--- config.mk ---
export PLATFORM = asap7
export DESIGN_NAME = fifo_wr_arbiter
export DESIGN_NICKNAME = d
export VERILOG_FILES = /design/src/rtl/fifo_wr_arbiter_pkg.sv /design/src/rtl/fifo_wr_arbiter_rr_pick.sv /design/src/rtl/fifo_wr_arbiter.sv
export SDC_FILE = /design/constraint.sdc
export NUM_CORES = 1
export LEC_CHECK = 0
export BUFFER_PORTS_ARGS = -buffer_cell BUFx2_ASAP7_75t_R
export CORE_UTILIZATION = 25
export CORNER = TC
export CTS_BUF_LIST = BUFx8_ASAP7_75t_R
export CTS_CLUSTER_DIAMETER = 40
export DETAILED_ROUTE_END_ITERATION = 10
export MAX_ROUTING_LAYER = M5
export PLACE_DENSITY = 0.56
export SLEW_MARGIN = 20
export SYNTH_ARGS = -nofsm -noshare
export SYNTH_HDL_FRONTEND = slang
export SYNTH_SLANG_ARGS = --single-unit
--- constraint.sdc ---
# times in ps, capacitances in fF
create_clock -name i_w_clk -period 360 [get_ports i_w_clk]
set_input_delay 0 -clock i_w_clk [delete_from_list [all_inputs] [get_ports i_w_clk]]
set_output_delay 0 -clock i_w_clk [all_outputs]
set_load 1 [all_outputs]
--- src/rtl/fifo_wr_arbiter_pkg.sv ---
// ---------------------------------------------------------------------------
// fifo_wr_arbiter_pkg
// Shared types for the FIFO write-side arbiter.
//   arb_state_e : arbiter FSM state encoding (IDLE = arbitrating, GRANT = a
//                 requester owns the FIFO write port).
// ---------------------------------------------------------------------------
package fifo_wr_arbiter_pkg;

  typedef enum logic [0:0] {
    ST_IDLE  = 1'b0,
    ST_GRANT = 1'b1
  } arb_state_e;

endpackage : fifo_wr_arbiter_pkg

--- src/rtl/fifo_wr_arbiter_rr_pick.sv ---
// ---------------------------------------------------------------------------
// fifo_wr_arbiter_rr_pick
// Combinational round-robin priority picker. Scans requests starting at the
// index after i_rr_ptr and wraps modulo N_REQ, so the last winner has the
// lowest priority.
// Ports:
//   i_req     in  N_REQ  request vector
//   i_rr_ptr  in  ID_W   index of the most recent winner
//   o_any     out 1      at least one request asserted
//   o_winner  out ID_W   selected index (0 when o_any is low)
// ---------------------------------------------------------------------------
module fifo_wr_arbiter_rr_pick #(
  parameter int N_REQ = 4,
  parameter int ID_W  = $clog2(N_REQ)
) (
  input  logic [N_REQ-1:0] i_req,
  input  logic [ID_W-1:0]  i_rr_ptr,
  output logic             o_any,
  output logic [ID_W-1:0]  o_winner
);

  logic            any_s;
  logic [ID_W-1:0] winner_s;

  // First asserted request after the pointer, wrapping; earliest hit sticks.
  always_comb begin
    any_s    = 1'b0;
    winner_s = {ID_W{1'b0}};
    for (int i = 1; i <= N_REQ; i++) begin
      winner_s = (!any_s && i_req[(int'(i_rr_ptr) + i) % N_REQ])
                 ? ID_W'((int'(i_rr_ptr) + i) % N_REQ) : winner_s;
      any_s    = any_s | i_req[(int'(i_rr_ptr) + i) % N_REQ];
    end
  end

  assign o_any    = any_s;
  assign o_winner = winner_s;

endmodule : fifo_wr_arbiter_rr_pick

--- src/rtl/fifo_wr_arbiter.sv ---
// ---------------------------------------------------------------------------
// fifo_wr_arbiter
// Shares the single write port of the dual-clock FIFO among N_REQ requesters
// in the write clock domain. Round-robin, burst-locked grants; a grant lasts
// until the requester's last beat or MAX_BURST beats, whichever comes first.
// Each written beat carries the source requester ID as sideband.
// Ports:
//   i_w_clk       in  1            write-domain clock
//   i_wresetn     in  1            async active-low reset
//   i_req_valid   in  N_REQ        per-requester beat valid
//   i_req_last    in  N_REQ        per-requester last beat (qualified by valid)
//   i_req_data    in  N_REQ*WIDTH  packed beats, requester k at [k*WIDTH +: WIDTH]
//   o_req_ready   out N_REQ        beat accepted this cycle
//   i_fifo_full   in  1            FIFO full flag
//   o_fifo_we     out 1            FIFO write enable
//   o_fifo_wdata  out WIDTH        FIFO write data
//   o_fifo_wid    out ID_W         source ID of the current beat
//   o_grant       out N_REQ        registered one-hot grant
//   o_busy        out 1            high while in GRANT
// ---------------------------------------------------------------------------
module fifo_wr_arbiter
  import fifo_wr_arbiter_pkg::*;
#(
  parameter int N_REQ     = 4,
  parameter int WIDTH     = 8,
  parameter int MAX_BURST = 8
) (
  input  logic                     i_w_clk,
  input  logic                     i_wresetn,
  input  logic [N_REQ-1:0]         i_req_valid,
  input  logic [N_REQ-1:0]         i_req_last,
  input  logic [N_REQ*WIDTH-1:0]   i_req_data,
  output logic [N_REQ-1:0]         o_req_ready,
  input  logic                     i_fifo_full,
  output logic                     o_fifo_we,
  output logic [WIDTH-1:0]         o_fifo_wdata,
  output logic [$clog2(N_REQ)-1:0] o_fifo_wid,
  output logic [N_REQ-1:0]         o_grant,
  output logic                     o_busy
);

  localparam int ID_W = $clog2(N_REQ);
  localparam int BC_W = $clog2(MAX_BURST + 1);

  arb_state_e       state_q,     state_d;
  logic [ID_W-1:0]  rr_ptr_q,    rr_ptr_d;
  logic [ID_W-1:0]  grant_idx_q, grant_idx_d;
  logic [BC_W-1:0]  burst_cnt_q, burst_cnt_d;
  logic [N_REQ-1:0] grant_q,     grant_d;
  logic             busy_q,      busy_d;

  logic             any_s;
  logic [ID_W-1:0]  winner_s;
  logic             beat_s;
  logic [N_REQ-1:0] ready_s;
  logic [BC_W-1:0]  burst_inc_s;

  fifo_wr_arbiter_rr_pick #(
    .N_REQ (N_REQ),
    .ID_W  (ID_W)
  ) u_rr_pick (
    .i_req    (i_req_valid),
    .i_rr_ptr (rr_ptr_q),
    .o_any    (any_s),
    .o_winner (winner_s)
  );

  // State register: pointer reset to N_REQ-1 so requester 0 wins first.
  always_ff @(posedge i_w_clk or negedge i_wresetn) begin
    if (!i_wresetn) begin
      state_q     <= ST_IDLE;
      rr_ptr_q    <= ID_W'(N_REQ - 1);
      grant_idx_q <= {ID_W{1'b0}};
      burst_cnt_q <= {BC_W{1'b0}};
      grant_q     <= {N_REQ{1'b0}};
      busy_q      <= 1'b0;
    end else begin
      state_q     <= state_d;
      rr_ptr_q    <= rr_ptr_d;
      grant_idx_q <= grant_idx_d;
      burst_cnt_q <= burst_cnt_d;
      grant_q     <= grant_d;
      busy_q      <= busy_d;
    end
  end

  assign burst_inc_s = burst_cnt_q + BC_W'(1);

  // Next-state: arbitrate in IDLE, count beats and release in GRANT.
  always_comb begin
    state_d     = state_q;
    rr_ptr_d    = rr_ptr_q;
    grant_idx_d = grant_idx_q;
    burst_cnt_d = burst_cnt_q;
    grant_d     = grant_q;
    case (state_q)
      ST_IDLE: begin
        if (any_s) begin
          state_d     = ST_GRANT;
          rr_ptr_d    = winner_s;
          grant_idx_d = winner_s;
          burst_cnt_d = {BC_W{1'b0}};
          grant_d     = {{(N_REQ-1){1'b0}}, 1'b1} << winner_s;
        end else begin
          state_d = ST_IDLE;
        end
      end
      ST_GRANT: begin
        // A stalled cycle (full or valid low) leaves the counter frozen;
        // last only counts on the cycle the beat actually transfers.
        if (beat_s) begin
          if (i_req_last[grant_idx_q] || (burst_inc_s == BC_W'(MAX_BURST))) begin
            state_d     = ST_IDLE;
            grant_d     = {N_REQ{1'b0}};
            burst_cnt_d = {BC_W{1'b0}};
          end else begin
            burst_cnt_d = burst_inc_s;
          end
        end else begin
          state_d = ST_GRANT;
        end
      end
      default: begin
        state_d     = ST_IDLE;
        grant_d     = {N_REQ{1'b0}};
        burst_cnt_d = {BC_W{1'b0}};
      end
    endcase
    busy_d = (state_d == ST_GRANT);
  end

  // Outputs: only the granted requester sees ready, and only when not full.
  always_comb begin
    beat_s  = 1'b0;
    ready_s = {N_REQ{1'b0}};
    case (state_q)
      ST_GRANT: begin
        beat_s               = i_req_valid[grant_idx_q] & ~i_fifo_full;
        ready_s[grant_idx_q] = ~i_fifo_full;
      end
      ST_IDLE: begin
        beat_s  = 1'b0;
        ready_s = {N_REQ{1'b0}};
      end
      default: begin
        beat_s  = 1'b0;
        ready_s = {N_REQ{1'b0}};
      end
    endcase
  end

  assign o_req_ready  = ready_s;
  assign o_fifo_we    = beat_s;
  assign o_fifo_wdata = i_req_data[int'(grant_idx_q)*WIDTH +: WIDTH];
  assign o_fifo_wid   = grant_idx_q;
  assign o_grant      = grant_q;
  assign o_busy       = busy_q;

endmodule : fifo_wr_arbiter

==> metrics.txt <==
CTS tree done; LEAKAGE roughly 19 nW; antenna-violating nets left 0; fmax 3467 MHz; Sink Count 13; period utilisation layout 80.12%; Reg power frac between 20% and 30%; final setup skew 1.335 ps; sw power 0.1534 mW; GR Util M2 9.785%; Critical Path AT 288 ps; Setup Crit Path Kind reg2out; unrepaired setup endpoints after global routing no; Peak VDD IR 0.002761 V; Port Buffer Count 62; largest net degree at the start of global routing 20; Post-Route WL ~440 um; Top Usage Layer GRT M3; DP Wirelength between 300 and 400 um; GR Layer Usage M3 a little over a tenth; Startpoint Class register; Tmin final slightly below 300 ps; Tightest Pin Transition 83.58 ps; GR Util M4 1.616%; vias per cell around 5.5; top cells by area, synth DFFASRHQNx1, AO21x1, AND2x2, OA21x2, OR2x2; CP Capture Type output pin; total global-route track usage between 6 and 7%; total of max-cap violations 0; M3 wire len between 200 and 250 um; Comb pwr share roughly two thirds; Final Max Tran Viols 0; # nets final 273; Critical Path RT about 360 ps; GRT overflow 0; Final Hold Fails 0; Syn. warnings 1; Mapped Cells ~150; Fin Hold WS between 7 and 8 ps; Mapped Area approximately 18 um2; antenna fix cells 0; clock latency on the worst-skew pair approximately 43 ps; Final setup viols 0; postcts setup bufs 0; Clock Path Buffers 2; routed wl M4 ~20 um; Finished Layout Cells 291; FP Rows 31; top-count cell post-synth AO21x1; vias in the first global route between 1500 and 2000; worst-path maximum fanout 18; DRC Markers 0; WL per Instance roughly 1.5 um; Die Ht 10.50 um; FFs w/ async S/R, synth 100.0%; Synth top area share a little over a quarter; slew margin rel. approximately 74%; HP Class in2async; Initial Util about a quarter; Placement Setup Slack approximately 78 ps; Final Wtd Congestion approximately 0.61; Clock Power Share 11.2%; commonest cells in the netlist AO21x1, AND2x2, INVx1; Starting DRT DRC Count 6; Worst Setup Slack, final approximately 72 ps; number of CTS-inserted buffers 3; cell accounting for the most synthesized area DFFASRHQNx1; First-pass DRT Iterations 3; Root Buffer BUFx8; vias post-DR about 1600; Total Neg Setup Slack 0 ps; Die X roughly 11 um; first-pass GRT wire length 729 um; H-tree levels 1; Synth Area per Inst 0.1181 um2; Final Util a little over a third; share of cells above drive strength 1 between 50% and 60%; status completed; DIE AREA approximately 110 um2; synth unique cells 32; Post-Place Cells 284; I/O pin cnt 63; Power Density 15770 nW/um2; post-synthesis sequential area ratio a little over a quarter; Area growth, synth to finish 38.90%; sw frac between 30% and 40%; clock slew at reported path FFs roughly 13 ps; M2 wire length between 150 and 200 um; cell-internal power 0.2424 mW; predominant post-synthesis flop cell DFFASRHQNx1; #FFs+latches synth 13; core area 70.51 um2
[cell families (layout without fill, tap and decap cells)]
logic type | Yosys count | in the layout | share of synthesized area [%]
AO/OA/AOI/OAI | 57 | 57 | 33.66
buffers and inverters | 27 | 91 | 9.847
flip-flops | 13 | 13 | 27.28
other | 1 | 13 | 0.2421
AND/OR/NAND/NOR | 55 | 55 | 28.97
[worst max-delay path, cell delays in order (launching register included)]
cell and delay [ps]:
DFFASRHQNx1 88, BUFx3 45, AND2x2 28, AO21x1 22, OR2x2 23, OA21x2 17
BUFx2 19
[metal layers]
metal  up-vias  share of wire [%]
M5           0                8.0
M3          76                 50
M2         805                 37
M6           0                  0
M4          53                4.6
M7           -                  0
M1         654                  -
[power groups by stage]
stage,sequential (mW),combinational [mW],clock (mW)
6_report,0.0840,0.267,0.0444
2_1_floorplan,0.0776,0.226,0
4_1_cts,0.0844,0.271,0.0449
3_3_place_gp,0.0849,0.270,0
5_1_grt,0.0855,0.283,0.0466
3_5_place_dp,0.0854,0.270,0
[flip-flops by register name, indices dropped and copies added, names as in the netlist]
register	flops
burst_cnt_q	4
o_fifo_wid	2
o_grant	4
o_busy	1
rr_ptr_q	2
[repair_timing]
| action | 4_1_cts | 5_1_grt |
|---|---|---|
| hold endpoints to repair | 13 | 0 |
| setup endpoints to repair | 0 | 0 |
| hold buffers | 3 | 0 |
| gates resized for setup | 0 | 0 |
[metrics by stage]
step / instance area [um2] / total power, mW
2_1_floorplan: 18.59 / 0.3032
3_3_place_gp: 24.30 / 0.3546
3_5_place_dp: 24.30 / 0.3553
4_1_cts: 25.09 / 0.4005
5_1_grt: 25.09 / 0.4149
6_report: 25.09 / 0.3958
[layout by cell type (no fill, tap or decap), drive strengths merged]
cell       count
AO22           1
TIEHI         13
OR4            1
OR2           13
NAND2          5
OAI21          5
AND3           4
AND2          24
AO32           4
AO21          25
DFFASRHQN     13
NOR2           5
AO31           1
NAND3          1
AOI221         1
OR3            2
OA211          5
OAI22          1
INV           20
OA21          13
BUF           71
AOI211         1
[final timing paths]
| path | startpoint | endpoint | slack, ps | depth (start not counted) |
|---|---|---|---|---|
| worst min-delay path | i_wresetn | burst_cnt_q[3]$_DFFE_PN0P_ | 7 | 4 |
| max in group asynchronous | i_wresetn | rr_ptr_q[1]$_DFFE_PN1P_ | 314 | 4 |
| worst max register to register | o_fifo_wid[0]$_DFFE_PN0P_ | o_grant[3]$_DFFE_PN0P_ | 81 | 5 |
| worst max-delay path | o_fifo_wid[0]$_DFFE_PN0P_ | o_fifo_wdata[4] | 72 | 6 |
| worst min register to register | o_grant[1]$_DFFE_PN0P_ | o_grant[1]$_DFFE_PN0P_ | 57 | 1 |
| min in group i_w_clk | i_req_valid[3] | o_fifo_wid[0]$_DFFE_PN0P_ | 12 | 4 |
[cell type report]
class / instances / area (um2)
clock inverters: 1 / 0.04374
multi-input cells: 112 / 11.31
clock buffers: 3 / 0.5249
repair buffers: 68 / 5.001
flip-flops and latches: 13 / 4.928
tie cells: 13 / 0.5686
fillers: 395 / 45.42
well taps: 62 / 1.808
inverters: 19 / 0.9040
Note: power is estimated with default switching activity, not from simulation.
